--- config.mk ---
export PLATFORM = asap7
export DESIGN_NAME = lcd_glyph_engine_flat
export DESIGN_NICKNAME = d
export VERILOG_FILES = /design/src/rtl/lcd_glyph_engine_if.sv /design/src/rtl/lcd_glyph_engine.sv /design/src/flat_wrapper.sv
export SDC_FILE = /design/constraint.sdc
export NUM_CORES = 1
export LEC_CHECK = 0
export ABC_AREA = 1
export BUFFER_PORTS_ARGS = -buffer_cell BUFx3_ASAP7_75t_R
export CAP_MARGIN = 25
export CORE_UTILIZATION = 60
export CORNER = TC
export CTS_CLUSTER_DIAMETER = 50
export DETAILED_ROUTE_END_ITERATION = 7
export PLACE_DENSITY = 0.82
export SKIP_LAST_GASP = 1
export SYNTH_ARGS = -nofsm -noshare
export SYNTH_HDL_FRONTEND = slang
export SYNTH_SLANG_ARGS = --single-unit
--- constraint.sdc ---
# times in ps, capacitances in fF
create_clock -name clk -period 478 [get_ports clk]
set_clock_uncertainty 10 [all_clocks]
set_input_delay 23.9 -clock clk [delete_from_list [all_inputs] [get_ports clk]]
set_output_delay 23.9 -clock clk [all_outputs]
set_load 1 [all_outputs]
--- src/rtl/lcd_glyph_engine_if.sv ---
// Host command channel of the glyph engine: valid/ready handshake plus
// the command fields and the reserved-op error pulse.
interface lcd_glyph_engine_if #(
  parameter int ROM_AW = 10
);
  logic              cmd_valid;
  logic              cmd_ready;
  logic [1:0]        cmd_op;
  logic [ROM_AW-1:0] cmd_rom_base;
  logic [3:0]        cmd_col;
  logic              cmd_row;
  logic [2:0]        cmd_slot;
  logic              cmd_err;

  modport master (
    output cmd_valid, cmd_op, cmd_rom_base, cmd_col, cmd_row, cmd_slot,
    input  cmd_ready, cmd_err
  );

  modport slave (
    input  cmd_valid, cmd_op, cmd_rom_base, cmd_col, cmd_row, cmd_slot,
    output cmd_ready, cmd_err
  );
endinterface

--- src/rtl/lcd_glyph_engine.sv ---
// HD44780 8-bit character-LCD engine: power-up init, CGRAM glyph load from
// an external ROM, tile drawing with edge clipping, and display clear.
// All bus timing is counted in clk cycles.
module lcd_glyph_engine #(
  parameter int N_SLOTS = 8,
  parameter int TILE_W  = 4,
  parameter int TILE_H  = 2,
  parameter int ROM_AW  = 10,
  parameter int T_POWER = 750000,
  parameter int T_SETUP = 2,
  parameter int T_PULSE = 25,
  parameter int T_CMD   = 2500,
  parameter int T_CLEAR = 85000
) (
  input  logic                clk,
  input  logic                reset,
  lcd_glyph_engine_if.slave   cmd,
  output logic [ROM_AW-1:0]   rom_addr,
  input  logic [7:0]          rom_data,
  output logic                lcd_rs,
  output logic                lcd_rw,
  output logic                lcd_en,
  output logic [7:0]          lcd_data,
  output logic                init_done
);
  localparam int T_A     = (T_POWER > T_CLEAR) ? T_POWER : T_CLEAR;
  localparam int T_B     = (T_CMD > T_PULSE) ? T_CMD : T_PULSE;
  localparam int T_C     = (T_A > T_B) ? T_A : T_B;
  localparam int T_MAX   = (T_C > T_SETUP) ? T_C : T_SETUP;
  localparam int CW      = $clog2(T_MAX + 1);
  localparam int IW      = 7;
  localparam int N_BYTES = N_SLOTS * 8;

  typedef enum logic [2:0] {S_POWERUP, S_INIT, S_IDLE, S_LOAD, S_TILE, S_CLEAR} state_t;
  typedef enum logic [1:0] {W_OFF, W_SETUP, W_PULSE, W_HOLD} wphase_t;

  state_t            state_q, state_d;
  wphase_t           wphase_q, wphase_d;
  logic [CW-1:0]     wcnt_q, wcnt_d;
  logic [IW-1:0]     idx_q, idx_d;
  logic [1:0]        t_r_q, t_r_d;
  logic [4:0]        t_k_q, t_k_d;
  logic              t_cur_q, t_cur_d;
  logic [ROM_AW-1:0] base_q, base_d;
  logic [3:0]        col_q, col_d;
  logic              row_q, row_d;
  logic [2:0]        slot_q, slot_d;
  logic              rs_q, rs_d;
  logic [7:0]        data_q, data_d;
  logic [ROM_AW-1:0] addr_q, addr_d;
  logic              rom_fetch_q, rom_fetch_d;
  logic              init_done_q, init_done_d;
  logic              err_q, err_d;

  logic              ready;
  logic              wr_last;
  logic              issue;
  logic              issue_rs;
  logic              issue_rom;
  logic [7:0]        issue_data;
  logic [CW-1:0]     hold_last;
  logic [5:0]        k_next;
  logic [5:0]        col_sum;
  logic [1:0]        r_next;
  logic [1:0]        row_sum;

  function automatic logic [7:0] tile_byte(input logic [2:0] slot,
                                           input logic [1:0] r,
                                           input logic [5:0] k);
    logic [2:0] code;
    code = slot + 3'(int'(r) * TILE_W) + k[2:0];
    return {5'd0, code};
  endfunction

  function automatic logic [7:0] cursor_cmd(input logic line, input logic [3:0] c);
    return {1'b1, line, 2'b00, c};
  endfunction

  assign ready     = (state_q == S_IDLE) && !err_q;
  assign hold_last = (!rs_q && data_q == 8'h01) ? CW'(T_CLEAR - 1) : CW'(T_CMD - 1);
  assign k_next    = 6'(t_k_q) + 6'd1;
  assign col_sum   = 6'(col_q) + k_next;
  assign r_next    = t_r_q + 2'd1;
  assign row_sum   = {1'b0, row_q} + r_next;

  assign cmd.cmd_ready = ready;
  assign cmd.cmd_err   = err_q;
  assign rom_addr      = addr_q;
  assign lcd_rs        = rs_q;
  assign lcd_rw        = 1'b0;
  assign lcd_en        = (wphase_q == W_PULSE);
  assign lcd_data      = data_q;
  assign init_done     = init_done_q;

  // Next-state logic: write-engine phase sequencing, then the command FSM,
  // which may queue the next write on the very edge the current HOLD ends.
  always_comb begin
    state_d     = state_q;
    wphase_d    = wphase_q;
    wcnt_d      = wcnt_q;
    idx_d       = idx_q;
    t_r_d       = t_r_q;
    t_k_d       = t_k_q;
    t_cur_d     = t_cur_q;
    base_d      = base_q;
    col_d       = col_q;
    row_d       = row_q;
    slot_d      = slot_q;
    rs_d        = rs_q;
    data_d      = data_q;
    addr_d      = addr_q;
    rom_fetch_d = rom_fetch_q;
    init_done_d = init_done_q;
    err_d       = 1'b0;
    wr_last     = 1'b0;
    issue       = 1'b0;
    issue_rs    = 1'b0;
    issue_rom   = 1'b0;
    issue_data  = '0;

    unique case (wphase_q)
      W_SETUP: begin
        // ROM address went out on the first SETUP cycle; its data is latched
        // so it is on the bus from the second SETUP cycle onward.
        if (rom_fetch_q && wcnt_q == '0) data_d = rom_data;
        if (wcnt_q == CW'(T_SETUP - 1)) begin
          wphase_d = W_PULSE;
          wcnt_d   = '0;
        end else begin
          wcnt_d = wcnt_q + CW'(1);
        end
      end
      W_PULSE: begin
        if (wcnt_q == CW'(T_PULSE - 1)) begin
          wphase_d = W_HOLD;
          wcnt_d   = '0;
        end else begin
          wcnt_d = wcnt_q + CW'(1);
        end
      end
      W_HOLD: begin
        if (wcnt_q == hold_last) begin
          wr_last  = 1'b1;
          wphase_d = W_OFF;
          wcnt_d   = '0;
        end else begin
          wcnt_d = wcnt_q + CW'(1);
        end
      end
      default: ;
    endcase

    unique case (state_q)
      S_POWERUP: begin
        if (wcnt_q == CW'(T_POWER - 1)) begin
          state_d    = S_INIT;
          idx_d      = '0;
          issue      = 1'b1;
          issue_data = 8'h38;
        end else begin
          wcnt_d = wcnt_q + CW'(1);
        end
      end
      S_INIT: begin
        if (wr_last) begin
          if (idx_q == IW'(3)) begin
            init_done_d = 1'b1;
            idx_d       = IW'(4);
          end else begin
            idx_d = idx_q + IW'(1);
            issue = 1'b1;
            case (idx_q)
              IW'(0):  issue_data = 8'h0C;
              IW'(1):  issue_data = 8'h06;
              default: issue_data = 8'h01;
            endcase
          end
        end else if (wphase_q == W_OFF && idx_q == IW'(4)) begin
          state_d = S_IDLE;
        end
      end
      S_IDLE: begin
        if (cmd.cmd_valid && ready) begin
          base_d = cmd.cmd_rom_base;
          col_d  = cmd.cmd_col;
          row_d  = cmd.cmd_row;
          slot_d = cmd.cmd_slot;
          idx_d  = '0;
          case (cmd.cmd_op)
            2'd0: begin
              state_d    = S_LOAD;
              issue      = 1'b1;
              issue_data = 8'h40;
            end
            2'd1: begin
              state_d    = S_TILE;
              t_r_d      = '0;
              t_k_d      = '0;
              t_cur_d    = 1'b1;
              issue      = 1'b1;
              issue_data = cursor_cmd(cmd.cmd_row, cmd.cmd_col);
            end
            2'd2: begin
              state_d    = S_CLEAR;
              issue      = 1'b1;
              issue_data = 8'h01;
            end
            default: err_d = 1'b1;
          endcase
        end
      end
      S_LOAD: begin
        if (wr_last) begin
          idx_d = idx_q + IW'(1);
          if (idx_q < IW'(N_BYTES)) begin
            issue     = 1'b1;
            issue_rs  = 1'b1;
            issue_rom = 1'b1;
            addr_d    = base_q + ROM_AW'(idx_q);
          end else if (idx_q == IW'(N_BYTES)) begin
            issue      = 1'b1;
            issue_data = 8'h80;
          end else begin
            state_d = S_IDLE;
          end
        end
      end
      S_TILE: begin
        // Walk cursor, then columns of the row; clipped columns end the row,
        // clipped rows end the tile.
        if (wr_last) begin
          if (t_cur_q) begin
            t_cur_d    = 1'b0;
            t_k_d      = '0;
            issue      = 1'b1;
            issue_rs   = 1'b1;
            issue_data = tile_byte(slot_q, t_r_q, 6'd0);
          end else if (k_next < 6'(TILE_W) && col_sum <= 6'd15) begin
            t_k_d      = k_next[4:0];
            issue      = 1'b1;
            issue_rs   = 1'b1;
            issue_data = tile_byte(slot_q, t_r_q, k_next);
          end else if (r_next < 2'(TILE_H) && row_sum <= 2'd1) begin
            t_r_d      = r_next;
            t_cur_d    = 1'b1;
            issue      = 1'b1;
            issue_data = cursor_cmd(row_sum[0], col_q);
          end else begin
            state_d = S_IDLE;
          end
        end
      end
      S_CLEAR: begin
        if (wr_last) state_d = S_IDLE;
      end
      default: state_d = S_POWERUP;
    endcase

    if (issue) begin
      wphase_d    = W_SETUP;
      wcnt_d      = '0;
      rs_d        = issue_rs;
      data_d      = issue_data;
      rom_fetch_d = issue_rom;
    end
  end

  // State register with synchronous reset taking priority over everything.
  always_ff @(posedge clk) begin
    if (reset) begin
      state_q     <= S_POWERUP;
      wphase_q    <= W_OFF;
      wcnt_q      <= '0;
      idx_q       <= '0;
      t_r_q       <= '0;
      t_k_q       <= '0;
      t_cur_q     <= 1'b0;
      base_q      <= '0;
      col_q       <= '0;
      row_q       <= 1'b0;
      slot_q      <= '0;
      rs_q        <= 1'b0;
      data_q      <= '0;
      addr_q      <= '0;
      rom_fetch_q <= 1'b0;
      init_done_q <= 1'b0;
      err_q       <= 1'b0;
    end else begin
      state_q     <= state_d;
      wphase_q    <= wphase_d;
      wcnt_q      <= wcnt_d;
      idx_q       <= idx_d;
      t_r_q       <= t_r_d;
      t_k_q       <= t_k_d;
      t_cur_q     <= t_cur_d;
      base_q      <= base_d;
      col_q       <= col_d;
      row_q       <= row_d;
      slot_q      <= slot_d;
      rs_q        <= rs_d;
      data_q      <= data_d;
      addr_q      <= addr_d;
      rom_fetch_q <= rom_fetch_d;
      init_done_q <= init_done_d;
      err_q       <= err_d;
    end
  end
endmodule

--- src/flat_wrapper.sv ---
// flat-port wrapper written by rule: the top's interface ports become plain ports
module lcd_glyph_engine_flat 
#(
  parameter int N_SLOTS = 8,
  parameter int TILE_W  = 4,
  parameter int TILE_H  = 2,
  parameter int ROM_AW  = 10,
  parameter int T_POWER = 750000,
  parameter int T_SETUP = 2,
  parameter int T_PULSE = 25,
  parameter int T_CMD   = 2500,
  parameter int T_CLEAR = 85000
)
  (clk, reset, rom_addr, rom_data, lcd_rs, lcd_rw, lcd_en, lcd_data, init_done, cmd_cmd_valid, cmd_cmd_op, cmd_cmd_rom_base, cmd_cmd_col, cmd_cmd_row, cmd_cmd_slot, cmd_cmd_ready, cmd_cmd_err);
  lcd_glyph_engine_if #(.ROM_AW(ROM_AW)) cmd_i ();
  input  logic clk;
  input  logic reset;
  output logic [ROM_AW-1:0] rom_addr;
  input  logic [7:0] rom_data;
  output logic lcd_rs;
  output logic lcd_rw;
  output logic lcd_en;
  output logic [7:0] lcd_data;
  output logic init_done;
  input wire logic [$bits(cmd_i.cmd_valid)-1:0] cmd_cmd_valid;
  input wire logic [$bits(cmd_i.cmd_op)-1:0] cmd_cmd_op;
  input wire logic [$bits(cmd_i.cmd_rom_base)-1:0] cmd_cmd_rom_base;
  input wire logic [$bits(cmd_i.cmd_col)-1:0] cmd_cmd_col;
  input wire logic [$bits(cmd_i.cmd_row)-1:0] cmd_cmd_row;
  input wire logic [$bits(cmd_i.cmd_slot)-1:0] cmd_cmd_slot;
  output wire logic [$bits(cmd_i.cmd_ready)-1:0] cmd_cmd_ready;
  output wire logic [$bits(cmd_i.cmd_err)-1:0] cmd_cmd_err;
  assign cmd_i.cmd_valid = cmd_cmd_valid;
  assign cmd_i.cmd_op = cmd_cmd_op;
  assign cmd_i.cmd_rom_base = cmd_cmd_rom_base;
  assign cmd_i.cmd_col = cmd_cmd_col;
  assign cmd_i.cmd_row = cmd_cmd_row;
  assign cmd_i.cmd_slot = cmd_cmd_slot;
  assign cmd_cmd_ready = cmd_i.cmd_ready;
  assign cmd_cmd_err = cmd_i.cmd_err;
  lcd_glyph_engine #(.N_SLOTS(N_SLOTS), .TILE_W(TILE_W), .TILE_H(TILE_H), .ROM_AW(ROM_AW), .T_POWER(T_POWER), .T_SETUP(T_SETUP), .T_PULSE(T_PULSE), .T_CMD(T_CMD), .T_CLEAR(T_CLEAR)) u_core (.clk(clk), .reset(reset), .cmd(cmd_i), .rom_addr(rom_addr), .rom_data(rom_data), .lcd_rs(lcd_rs), .lcd_rw(lcd_rw), .lcd_en(lcd_en), .lcd_data(lcd_data), .init_done(init_done));
endmodule
--- asap7_excerpts/config.mk ---
# From asap7/config.mk (excerpt)
# A value set with ?= is a default, which the design's own settings replace.
export DONT_USE_CELLS          = *x1p*_ASAP7* *xp*_ASAP7*
export DONT_USE_CELLS          += SDF* ICG*
export PLACE_DENSITY ?= 0.60
export MIN_ROUTING_LAYER       ?= M2
export MIN_CLK_ROUTING_LAYER   ?= M4
export MAX_ROUTING_LAYER       ?= M7
--- asap7_excerpts/tech.lef ---
# From asap7/lef/asap7_tech_1x_201209.lef (excerpt)
LAYER M1
  TYPE ROUTING ;
  DIRECTION VERTICAL ;
  PITCH 0.036 ;
  WIDTH 0.018 ;
END M1
LAYER M2
  TYPE ROUTING ;
  DIRECTION HORIZONTAL ;
  WIDTH 0.018 ;
  PITCH 0.045 0.036 ;
END M2
LAYER M3
  TYPE ROUTING ;
  DIRECTION VERTICAL ;
  PITCH 0.036 ;
  WIDTH 0.018 ;
END M3
LAYER M4
  TYPE ROUTING ;
  DIRECTION HORIZONTAL ;
  PITCH 0.048 ;
  WIDTH 0.024 ;
END M4
LAYER M5
  TYPE ROUTING ;
  DIRECTION VERTICAL ;
  PITCH 0.048 ;
  WIDTH 0.024 ;
END M5
LAYER M6
  TYPE ROUTING ;
  DIRECTION HORIZONTAL ;
  PITCH 0.064 ;
  WIDTH 0.032 ;
END M6
LAYER M7
  TYPE ROUTING ;
  DIRECTION VERTICAL ;
  PITCH 0.064 ;
  WIDTH 0.032 ;
  TYPE ROUTING ;
  DIRECTION VERTICAL ;
END M7
# From asap7/lef/asap7sc7p5t_28_R_1x_220121a.lef (excerpt)
SITE asap7sc7p5t
  CLASS CORE ;
  SIZE 0.054 BY 0.270 ;
END asap7sc7p5t
--- asap7_excerpts/setRC.tcl ---
# From asap7/setRC.tcl (excerpt)
# kohm/um and fF/um, for estimates until the routed wires are extracted.
set_layer_rc -layer M2 -resistance 4.62311E-02 -capacitance 1.84542E-01
set_layer_rc -layer M3 -resistance 3.63251E-02 -capacitance 1.53955E-01
set_layer_rc -layer M4 -resistance 2.03083E-02 -capacitance 1.89434E-01
set_layer_rc -layer M5 -resistance 1.93005E-02 -capacitance 1.71593E-01
set_layer_rc -layer M6 -resistance 1.18619E-02 -capacitance 1.76146E-01
set_layer_rc -layer M7 -resistance 1.25311E-02 -capacitance 1.47030E-01
set_wire_rc -signal -resistance 3.23151E-02 -capacitance 1.73323E-01
set_wire_rc -clock -resistance 5.13971E-02 -capacitance 1.44549E-01
--- asap7_excerpts/cells.lib ---
/* Parts of the Liberty data used for synthesis and timing (excerpt, values as in the source).
   Cells: for some kinds of gate, the type with the most total area after synthesis (run 1). Some
   cells of the worst setup path after synthesis (run 1) are included. Delay tables are given for
   some arcs of that path. Of an arc's conditions, only those that set its delay on the path are
   kept. Further tables are examples, with their first few index points only. All files have the
   units and conditions of the first. Other cells, attributes and tables are omitted. */
/* asap7/lib/NLDM/asap7sc7p5t_AO_RVT_TT_nldm_211120.lib.gz */
library (asap7sc7p5t_AO_RVT_TT_nldm_211120) {
  delay_model : table_lookup;
  capacitive_load_unit (1,ff);
  leakage_power_unit : "1pW";
  time_unit : "1ps";
  voltage_unit : "1V";
  nom_temperature : 25;
  nom_voltage : 0.7;
  operating_conditions (PVT_0P7V_25C) {
    process : 1;
    temperature : 25;
    voltage : 0.7;
  }
  cell (AOI21x1_ASAP7_75t_R) {
    area : 0.11664;
    leakage_power () {
      value : 126.959;
    }
    pin (Y) {
      direction : output;
      function : "(!A1 * !B) + (!A2 * !B)";
    }
    pin (A1) {
      direction : input;
      capacitance : 1.11252;
    }
    pin (A2) {
      direction : input;
      capacitance : 0.963289;
    }
    pin (B) {
      direction : input;
      capacitance : 1.13437;
    }
  }
}
/* asap7/lib/NLDM/asap7sc7p5t_SEQ_RVT_TT_nldm_220123.lib */
library (asap7sc7p5t_SEQ_RVT_TT_nldm_220123) {
  power_lut_template (passive_power_template_7x1) {
    variable_1 : input_transition_time;
  }
  cell (DFFHQNx1_ASAP7_75t_R) {
    area : 0.2916;
    leakage_power () {
      value : 229.737;
    }
    pin (QN) {
      direction : output;
      function : "IQN";
    }
    pin (CLK) {
      direction : input;
      capacitance : 0.474736;
      internal_power () {
        when : "(!D * !QN)";
        fall_power (passive_power_template_7x1) {
          index_1 ("5, 10, 20");
          values ( \
            "0.573837, 0.570405, 0.564506" \
          );
        }
      }
    }
    pin (D) {
      direction : input;
      capacitance : 0.558822;
    }
    ff (IQN,IQNN) {
      clocked_on : "CLK";
      next_state : "!D";
    }
  }
}
/* asap7/lib/NLDM/asap7sc7p5t_SIMPLE_RVT_TT_nldm_211120.lib.gz */
library (asap7sc7p5t_SIMPLE_RVT_TT_nldm_211120) {
  lu_table_template (delay_template_7x7_x1) {
    variable_1 : input_net_transition;
    variable_2 : total_output_net_capacitance;
  }
  power_lut_template (power_template_7x7_x1) {
    variable_1 : input_transition_time;
    variable_2 : total_output_net_capacitance;
  }
  cell (FAx1_ASAP7_75t_R) {
    area : 0.20412;
    pin (CON) {
      direction : output;
      function : "(!A * !B) + (!A * !CI) + (!B * !CI)";
      timing () {
        related_pin : "CI";
        timing_sense : negative_unate;
        timing_type : combinational;
        when : "(!A * B)";
        cell_rise (delay_template_7x7_x1) {
          index_1 ("5, 10, 20, 40, 80, 160, 320");
          index_2 ("0.72, 1.44, 2.88, 5.76, 11.52, 23.04, 46.08");
          values ( \
            "18.5292, 24.3588, 35.7799, 58.4032, 103.493, 193.529, 373.62", \
            "20.0723, 25.8776, 37.3081, 60.1437, 105.255, 195.299, 375.353", \
            "23.0903, 28.9828, 40.3977, 63.193, 108.287, 198.24, 378.392", \
            "29.4827, 35.5839, 47.0042, 69.6555, 114.823, 204.723, 384.704", \
            "38.4409, 46.6601, 60.2238, 83.0802, 127.573, 217.715, 398.184", \
            "50.8361, 61.5532, 79.7082, 108.747, 155.583, 244.996, 424.536", \
            "67.4513, 81.5754, 105.874, 144.815, 205.82, 300.854, 479.231" \
          );
        }
      }
    }
    pin (SN) {
      direction : output;
      function : "(A * B * !CI) + (A * !B * CI) + (!A * B * CI) + (!A * !B * !CI)";
    }
    pin (A) {
      direction : input;
      capacitance : 1.82696;
    }
    pin (B) {
      direction : input;
      capacitance : 1.99671;
    }
    pin (CI) {
      direction : input;
      capacitance : 1.49446;
    }
  }
  cell (NAND2x1_ASAP7_75t_R) {
    area : 0.08748;
    leakage_power () {
      value : 91.2355;
    }
    pin (Y) {
      direction : output;
      function : "(!A) + (!B)";
    }
    pin (A) {
      direction : input;
      capacitance : 0.990183;
    }
    pin (B) {
      direction : input;
      capacitance : 0.990331;
    }
  }
  cell (NOR2x1_ASAP7_75t_R) {
    area : 0.08748;
    leakage_power () {
      value : 82.0628;
    }
    pin (Y) {
      direction : output;
      function : "(!A * !B)";
      internal_power () {
        related_pin : "B";
        rise_power (power_template_7x7_x1) {
          index_1 ("5, 10, 20");
          index_2 ("0.72, 1.44");
          values ( \
            "0.228081, 0.232551", \
            "0.22085, 0.227728", \
            "0.215885, 0.21955" \
          );
        }
      }
    }
    pin (A) {
      direction : input;
      capacitance : 1.00136;
    }
    pin (B) {
      direction : input;
      capacitance : 1.01718;
    }
  }
  cell (XOR2x2_ASAP7_75t_R) {
    area : 0.16038;
    pin (Y) {
      direction : output;
      function : "(A * !B) + (!A * B)";
      timing () {
        related_pin : "A";
        timing_sense : negative_unate;
        timing_type : combinational;
        when : "B";
        cell_fall (delay_template_7x7_x1) {
          index_1 ("5, 10, 20, 40, 80, 160, 320");
          index_2 ("1.44, 2.88, 5.76, 11.52, 23.04, 46.08, 92.16");
          values ( \
            "26.1553, 29.153, 34.3167, 43.9281, 62.7325, 100.219, 175.064", \
            "27.7236, 30.7287, 35.8752, 45.5044, 64.2948, 101.799, 176.63", \
            "30.4971, 33.4898, 38.6542, 48.2686, 67.0888, 104.566, 179.404", \
            "34.4458, 37.431, 42.6306, 52.1919, 70.9818, 108.44, 183.289", \
            "39.7311, 42.7322, 47.9061, 57.4874, 76.2791, 113.782, 188.595", \
            "46.8109, 49.8376, 55.0485, 64.6569, 83.4412, 120.873, 195.69", \
            "55.2489, 58.3212, 63.5779, 73.2471, 92.0881, 129.528, 204.379" \
          );
        }
      }
    }
    pin (A) {
      direction : input;
      capacitance : 0.920837;
    }
    pin (B) {
      direction : input;
      capacitance : 0.972031;
    }
  }
}
# Use of the excerpt's cells after synthesis (run 1)
# synth_cells_by_type
cell_type	n	total_area_um2
DFFHQNx1	80	23.328
NOR2x1	108	9.448
NAND2x1	64	5.599
AOI21x1	43	5.016
XOR2x2	27	4.330
FAx1	5	1.021
other types (33)	418	37.893
total	745	86.634

# Slew, load and delay along the worst setup path after synthesis (run 1)
# OpenSTA, ideal clock, no wires.
# synth_path_start
path_kind	register to register
launch_clk_at_ps	0.0
# synth_arcs
cell_type	pins	edge_in_out	input_slew_ps	fanout	output_load_fF	cell_delay_ps	out_arrival_ps
DFFHQNx1	CLK -> QN	rise -> rise	0.0	1	0.53	43.9	43.9
BUFx2	A -> Y	rise -> rise	16.1	6	5.13	29.0	72.9
NOR2x1	A -> Y	rise -> fall	26.3	1	1.49	18.4	91.3
FAx1	CI -> CON	fall -> rise	19.9	1	0.62	22.2	113.5
INVx1	A -> Y	rise -> fall	35.2	1	1.49	17.0	130.5
FAx1	CI -> CON	fall -> rise	18.6	1	0.62	21.8	152.3
INVx1	A -> Y	rise -> fall	36.5	3	2.65	22.5	174.8
FAx1	CI -> CON	fall -> rise	25.6	2	1.94	34.8	209.6
NOR2x1	A -> Y	rise -> fall	56.2	1	0.55	19.7	229.2
OA22x2	A1 -> Y	fall -> fall	19.2	1	1.83	29.4	258.6
FAx1	A -> CON	fall -> rise	13.3	2	1.99	32.1	290.7
NOR2x1	B -> Y	rise -> fall	58.3	2	1.91	25.0	315.7
NAND2x1	B -> Y	fall -> rise	26.6	1	0.84	15.4	331.2
XOR2x2	A -> Y	rise -> fall	16.7	1	0.55	27.7	358.9
OR3x1	C -> Y	fall -> fall	9.1	1	0.39	27.2	386.1
OA211x2	B -> Y	fall -> fall	10.2	1	0.56	34.4	420.5
# synth_path_end
t_arrival_ps	420.5
required_time_ps	461.2
setup_slack_ps	40.7

==> metrics.txt, run 1 <==
PwrDens=5740 nW/µm²; Placed Area=91.6 µm²; Reg clk slew, reported paths=27 ps; post-route cell area=98.2 µm²; CP Launch Type=flop; Global Route Usage Sum=11.1%; fin crit period=450 ps; Final HPWL DP=1310 µm; Worst-Margin Slew=211 ps; CTS root buf=BUFx4; Initial DRC Count=78; CP Class=flop to flop; vias per cell=6.86; CP max FO=3; antenna-violating nets left=0; Worst Path Arrival=503 ps; Worst setup EP type=flop; Cell Area, Synth=86.6 µm²; Peak VDD IR=2.41 mV; Die Span Y=14.0 µm; status=finished, final reports clean; CP peak stage delay=64 ps; synth top area cells=DFFHQNx1 27%, NOR2x1 11%, NAND2x1 6.5%; crit path max-delay cell type=DFFHQNx1; DR vias=6443; Ys Warns=1; H-tree Lvls=3; Distinct cells, synth=39; Worst path most repeated cell=FAx1; final core occ=68.9%; worst path required time=531 ps; WL per Instance=1.83 µm; Setup Buffers After CTS=0; Initial DRT Pass Iterations=3; DR DRC count=0; ant diodes=0; share of layout cells above drive strength 1=33.6%; I/O pins=55; largest net degree at the start of global routing=50; Row Count=44; nets=882; Core ar.=142 µm²; TritonCTS Sinks=80; # port buffers=53; Leakage Power=102 nW; Yosys top cell by area=DFFHQNx1; RSZ-0062 raised after global routing=no; first-pass GRT wire length=2850 µm; CTS tree=built; Power Total=0.564 mW; Syn Inst Count=745; WL final=1720 µm; area grow syn2layout=13.3%; ys async rst share=0%; Max Slew Vio Count=0; Skew-Pair Late Insertion Delay=67 ps; Mapped Nets=781; Initial Util=60.8%; CTS Buffer Depth=2; Avg Synthesized Cell Area=0.116 µm²; placer congestion estimate=0.607; Tcrit/Tclk final=94.1%; fmax=2.22 GHz; top-area cell type share of the netlist area=26.9%; GRT Residual Overflow=0; CTS Buf Count=9; max-cap viol count=0; top cells by count, synth=108 x NOR2x1, 106 x INVx1, 80 x DFFHQNx1; vias in the first global route=6181; final setup vio count=0; commonest register cell after synthesis=DFFHQNx1; Seq/Total Area, Yosys=26.9%; Fin Setup TNS=0 ps; crit-path cells=INVx1 > FAx1 > INVx1 > FAx1 > INVx1 > FAx1 > NOR2x1 > OA22x2 > FAx1 > NOR2x1 > NAND2x1 > XOR2x2 > OR3x1 > OA211x2; most frequent cell after synthesis=NOR2x1; final hold vios=0; Slew headroom=34.0%; chip width=14.0 µm; Seq cells post-synth=80; Die Area=196 µm²; HP Class=input port to flop
-- final timing paths --
kind | startpoint | endpoint | slack, ps | cells past startpoint
setup reg to reg | u_core.idx_q[1]$_SDFFE_PP0P_ | u_core.rom_addr[9]$_SDFFE_PP0P_ | 28 | 14
hold reg to reg | u_core.rom_addr[6]$_SDFFE_PP0P_ | u_core.rom_addr[6]$_SDFFE_PP0P_ | 43 | 1
setup / recovery | u_core.idx_q[1]$_SDFFE_PP0P_ | u_core.rom_addr[9]$_SDFFE_PP0P_ | 28 | 14
hold / removal | rom_data[5] | u_core.lcd_data[5]$_SDFFE_PP0P_ | 2 | 6
-- stage by stage --
step           setup WS (ps)  instances  hold slack, ps
3_5_place_dp            29.8        861            40.0
3_3_place_gp            37.2        861            39.8
4_1_cts                 26.3        934           0.192
2_1_floorplan           40.7        745            23.1
6_report                28.1        939            1.57
5_1_grt                 10.8        939           0.525
-- registers in the layout, summed over array words and instances, names as in the netlist, 2 cells and up --
name	flops
u_core.t_r_q	2
u_core.base_q	10
u_core.col_q	4
u_core.state_q	3
u_core.rom_addr	10
u_core.wcnt_q	20
u_core.lcd_data	8
u_core.idx_q	7
u_core.slot_q	3
u_core.wphase_q	2
u_core.t_k_q	5
-- layer usage --
layer | GRT usage, % | wire length [µm] | part of all wire, % | vias up
M1 | - | - | - | 2579
M2 | 24.8 | 627 | 36 | 3477
M3 | 23.4 | 880 | 51 | 340
M4 | 2.56 | 170 | 9.9 | 45
M5 | 2.65 | 40 | 2.3 | 2
M6 | 0 | 0 | 0 | 0
M7 | 0 | 0 | 0 | -
-- critical path, delay by kind of cell (launching register included) --
family	cells	cell delay (ps)
flops	1	64
fa+ha+maj	4	121
buf+inv	3	67
compound gates	2	65
simple gates	4	91
xor+xnor	1	28
-- cells in the final DEF (no fill, tap or decap), types with 7 or more instances in the layout --
cell	count
NOR2x1	108
INVx1	105
DFFHQNx1	80
NAND2x1	64
BUFx2	62
BUFx3	60
OA21x2	45
AOI21x1	43
OAI21x1	40
AND3x1	32
AO21x1	30
AND2x2	29
XOR2x2	27
NAND3x1	20
OA211x2	13
OR3x1	12
NOR2x2	12
AND4x1	9
BUFx4	9
INVx2	7
-- cell families after synthesis --
logic type / share of synthesized area [%]
adder cells (fa/ha/maj): 1.18
other: 0.0505
AO/OA/AOI/OAI: 22.5
buffers and inverters: 9.47
AND/OR/NAND/NOR: 34.5
flip-flops: 26.9
XOR/XNOR: 5.37
-- where the power goes --
| part | switching (mW) | internal, mW | total, mW |
|---|---|---|---|
| logic | 0.119 | 0.0739 | 0.193 |
| registers | 0.0156 | 0.218 | 0.234 |
| clock network | 0.0768 | 0.0602 | 0.137 |
| total | 0.211 | 0.353 | 0.564 |
-- timing repair --
item / 4_1_cts / 5_1_grt
endpoints found under the setup margin: 0 / 0
hold buffers: 57 / 5
gates resized for setup: 0 / 0
endpoints found under the hold margin: 40 / 5
-- area by class of cell --
class,count,area [µm²]
Sequential cell,80,23.3
Tap cell,88,2.57
Timing Repair Buffer,122,9.77
Clock buffer,12,1.44
Clock inverter,4,0.598
Fill cell,691,44.3
Tie cell,1,0.0437
Inverter,116,5.37
Multi-Input combinational cell,516,55.1
Note: power is estimated with default switching activity, not from simulation.
==> run 2, diff against run 1 <==
==> constraint.sdc (replaced) <==
# times in ps, capacitances in fF
create_clock -name clk -period 585 [get_ports clk]
set_clock_uncertainty 10 [all_clocks]
set_input_delay 58.5 -clock clk [delete_from_list [all_inputs] [get_ports clk]]
set_output_delay 58.5 -clock clk [all_outputs]
set_load 1 [all_outputs]
==> metrics.txt, run 2 (same netlist as run 1, synthesis figures left out) <==
placer congestion estimate=0.605; worst hold start=cmd_cmd_rom_base[7]; H-tree Lvls=3; Power Total=0.463 mW; nets=827; worst r2r src=u_core.idx_q[0]$_SDFFE_PP0P_; Die Area=196 µm²; Initial DRT Pass Iterations=4; CP startpoint=u_core.idx_q[0]$_SDFFE_PP0P_; largest register by flop count=u_core.wcnt_q; DR DRC count=0; GRT Residual Overflow=0; ant diodes=0; post_cts resized=0; vias per cell=6.97; fillers=738; Initial DRC Count=91; Leakage Power=97.2 nW; WL final=1700 µm; CP Class=flop to flop; Skew-Pair Late Insertion Delay=68 ps; largest net degree at the start of global routing=50; Fin Setup TNS=0 ps; CTS Hold Bufs=11; Core ar.=142 µm²; max-cap viol count=0; post-route cell area=94.7 µm²; Worst R2R Path Depth=14; CP max FO=6; FF-to-FF setup slack=116 ps; final core occ=66.5%; Row Count=44; HP Class=input port to flop; first-pass GRT wire length=2790 µm; Largest register FFs=20; area grow syn2layout=9.32%; Worst setup EP type=flop; fmax=2.13 GHz; commonest non-fill, non-tap cells in the layout=108 x NOR2x1, 105 x INVx1, 80 x DFFHQNx1; placed cells=856; Tcrit/Tclk final=80.1%; Setup Buffers After CTS=0; TritonCTS Sinks=80; worst path required time=639 ps; PwrDens=4880 nW/µm²; Worst-Margin Slew=209 ps; WHS Path Cells=2; antenna-violating nets left=0; CTS tree=built; Peak VDD IR=2.07 mV; DR vias=6165; # port buffers=53; Layout Cells excl Fill=884; final setup vio count=0; Reg clk slew, reported paths=30 ps; vias in the first global route=6001; Die Span Y=14.0 µm; CTS root buf=BUFx4; commonest non-fill, non-tap cell in the layout=NOR2x1; I/O pins=55; Slew headroom=34.8%; Initial Util=60.8%; CTS Buf Count=9; RSZ-0062 raised after global routing=no; status=finished, final reports clean; Global Route Usage Sum=10.9%; register area=23.3 µm²; CP Launch Type=flop; Max Slew Vio Count=0; final hold vios=0; share of layout cells above drive strength 1=29.0%; Placed Area=91.2 µm²; CTS Buffer Depth=2; Worst Path Arrival=523 ps; Final HPWL DP=1310 µm; chip width=14.0 µm; WL per Instance=1.92 µm; multi-input logic area=55.1 µm²; fin crit period=469 ps
## run 2: changes by cell type in the layout (fill, tap and decap cells not counted), sizes merged
cell	previous run	this run
BUF	134	77
CKINVDC	1	3
## run 2: final timing paths
path / end
worst max register to register: u_core.rom_addr[9]$_SDFFE_PP0P_
worst max-delay path: u_core.rom_addr[9]$_SDFFE_PP0P_
worst min-delay path: u_core.base_q[7]$_SDFFE_PP0P_
worst min register to register: u_core.rom_addr[6]$_SDFFE_PP0P_
## run 2: where the power goes
part / total (mW) / switching (mW) / internal, mW / leakage (nW)
clock: 0.122 / 0.0695 / 0.0522 / 2.64
sequential: 0.193 / 0.0144 / 0.178 / 17.5
combinational: 0.148 / 0.0937 / 0.0542 / 77.0
total: 0.463 / 0.178 / 0.285 / 97.2
## run 2: worst max-delay path, stage by stage (launching register included)
cell and delay [ps]:
DFFHQNx1 80, NOR2x1 27, FAx1 25, INVx1 17, FAx1 23, INVx1 25, FAx1 37, NOR2x1 21
OA22x2 30, FAx1 33, NOR2x1 27, NAND2x1 18, XOR2x2 29, OR3x1 28, OA211x2 35
## run 2: per-layer routing
metal | vias up | routed length (µm) | GRT usage [%]
M2 | 3310 | 637 | 24.4
M7 | - | 0 | 0
M6 | 0 | 0 | 0
M1 | 2469 | - | -
M3 | 343 | 856 | 22.9
M5 | 0 | 40 | 2.72
M4 | 43 | 166 | 2.76
## run 2: cell type report
type	instances	area share, %
multi-input cells	516	58.1
repair buffers	67	6.00
clock inverters	6	1.39
tie cells	1	0.0462
inverters	116	5.67
flip-flops and latches	80	24.6
well taps	88	2.71
clock buffers	10	1.43
## run 2: through the flow
stage	worst slack, ps	hold slack [ps]
finish	116	6.37
global route	97.2	1.16
CTS	114	0.161
detailed placement	118	44.3
global placement	131	42.7
floorplan	148	41.4
==> run 3, diff against run 2 <==
--- a/config.mk
+++ b/config.mk
@@ -8,11 +8,11 @@
 export ABC_AREA = 1
 export BUFFER_PORTS_ARGS = -buffer_cell BUFx3_ASAP7_75t_R
 export CAP_MARGIN = 25
-export CORE_UTILIZATION = 60
+export CORE_UTILIZATION = 55
 export CORNER = TC
 export CTS_CLUSTER_DIAMETER = 50
 export DETAILED_ROUTE_END_ITERATION = 7
-export PLACE_DENSITY = 0.82
+export PLACE_DENSITY = 0.79
 export SKIP_LAST_GASP = 1
 export SYNTH_ARGS = -nofsm -noshare
 export SYNTH_HDL_FRONTEND = slang
==> constraint.sdc (replaced) <==
# times in ps, capacitances in fF
create_clock -name clk -period 420 [get_ports clk]
set_clock_uncertainty 10 [all_clocks]
set_input_delay 42 -clock clk [delete_from_list [all_inputs] [get_ports clk]]
set_output_delay 42 -clock clk [all_outputs]
set_load 1 [all_outputs]
==> metrics.txt, run 3 (same netlist as run 1, synthesis figures left out) <==
status=finished with violations; failing checks=setup timing; share of layout cells above drive strength 1=33.3%; CTS root buf=BUFx4; PwrDens=6550 nW/µm²; CTS Buffer Depth=2; DR vias=6398; chip width=14.6 µm; Slew headroom=37.3%; final core occ=63.5%; vias in the first global route=6136; # port buffers=53; placer congestion estimate=0.579; area grow syn2layout=13.5%; CTS tree=built; Power Total=0.644 mW; final setup vio count=1; fin crit period=423 ps; CP max FO=2; max-cap viol count=0; Skew-Pair Late Insertion Delay=68 ps; multi-input logic area=55.1 µm²; WL per Instance=1.83 µm; largest register by flop count=u_core.wcnt_q; commonest non-fill, non-tap cells in the layout=108 x NOR2x1, 104 x INVx1, 82 x BUFx3; fillers=761; Worst Path Arrival=476 ps; Reg clk slew, reported paths=29 ps; antenna-violating nets left=0; Initial DRC Count=148; Die Span Y=14.6 µm; vias per cell=6.83; Row Count=46; HP Class=input port to flop; largest net degree at the start of global routing=50; I/O pins=55; worst path required time=473 ps; WL final=1720 µm; setup ws final=-2.93 ps; Global Route Usage Sum=10.2%; final hold vios=0; commonest non-fill, non-tap cell in the layout=NOR2x1; DR DRC count=0; nets=876; Die Area=212 µm²; CP Class=flop to flop; Tcrit/Tclk final=101%; CP Launch Type=flop; Initial Util=55.9%; Peak VDD IR=2.27 mV; Final HPWL DP=1310 µm; RSZ-0062 raised after global routing=yes; Worst setup EP type=flop; Initial DRT Pass Iterations=4; Largest register FFs=20; ant diodes=0; TritonCTS Sinks=80; Worst-Margin Slew=201 ps; fmax=2.36 GHz; H-tree Lvls=3; first-pass GRT wire length=2820 µm; GRT Residual Overflow=0; register area=23.3 µm²; Max Slew Vio Count=0; Core ar.=155 µm²; CTS Buf Count=9; Leakage Power=104 nW
## run 3: final cells by class
class	count	share of cell area (%)
clock buffer	11	1.26
clock inverter	5	0.979
inverter	116	5.47
multi-input combinational	516	56.0
sequential	80	23.7
tap	92	2.73
tie	1	0.0445
timing repair buffer	116	9.81
## run 3: final timing paths
| check | from | to | slack (ps) | cells past startpoint |
|---|---|---|---|---|
| hold reg to reg | u_core.rom_addr[3]$_SDFFE_PP0P_ | u_core.rom_addr[3]$_SDFFE_PP0P_ | 42 | 1 |
| setup / recovery | u_core.idx_q[0]$_SDFFE_PP0P_ | u_core.rom_addr[9]$_SDFFE_PP0P_ | -3 | 14 |
| setup reg to reg | u_core.idx_q[0]$_SDFFE_PP0P_ | u_core.rom_addr[9]$_SDFFE_PP0P_ | -3 | 14 |
| hold / removal | cmd_cmd_col[2] | u_core.col_q[2]$_SDFFE_PP0P_ | 5 | 3 |
## run 3: per-stage QoR
| stage | setup TNS [ps] | area (µm²) | hold WS, ps | setup WS [ps] | cells |
|---|---|---|---|---|---|
| 6_report | -2.93 | 98.3 | 4.84 | -2.93 | 937 |
| 5_1_grt | -17.6 | 98.3 | 0.453 | -17.6 | 937 |
| 4_1_cts | -5.63 | 97.7 | 0.0564 | -5.63 | 929 |
| 3_5_place_dp | -16.3 | 93.1 | 42.9 | -16.3 | 881 |
| 3_3_place_gp | -5.32 | 93.1 | 42.9 | -5.32 | 881 |
| 2_1_floorplan | -15.1 | 86.6 | 41.2 | -15.1 | 745 |
## run 3: critical path: stages, from the launching register on
cell	delay [ps]
DFFHQNx1	61
NOR2x1	19
FAx1	23
INVx1	17
FAx1	24
INVx1	24
FAx1	36
NOR2x1	17
OA22x2	29
FAx1	30
NOR2x1	23
NAND2x1	16
XOR2x2	29
OR3x1	28
OA211x2	35
## run 3: where the power goes
| part | leakage, nW | internal [mW] | switching [mW] | total (mW) |
|---|---|---|---|---|
| sequential | 17.5 | 0.249 | 0.0158 | 0.264 |
| clock | 2.21 | 0.0612 | 0.0909 | 0.152 |
| combinational | 84.0 | 0.0892 | 0.139 | 0.228 |
| total | 104 | 0.399 | 0.245 | 0.644 |
## run 3: per-layer routing
layer / GRT usage [%] / vias up / wire length (µm) / part of all wire, %
M2: 22.8 / 3423 / 638 / 37
M3: 21.4 / 364 / 868 / 51
M6: 0 / 0 / 0 / 0
M4: 2.05 / 43 / 164 / 9.6
M7: 0 / - / 0 / 0
M1: - / 2568 / - / -
M5: 3.11 / 0 / 45 / 2.6
## run 3: timing repair
action,CTS,global route
hold buffers,29,5
endpoints found under the hold margin,27,5
endpoints found under the setup margin,1,1
pin swaps,3,1
resized for setup,1,0
setup buffers,3,3
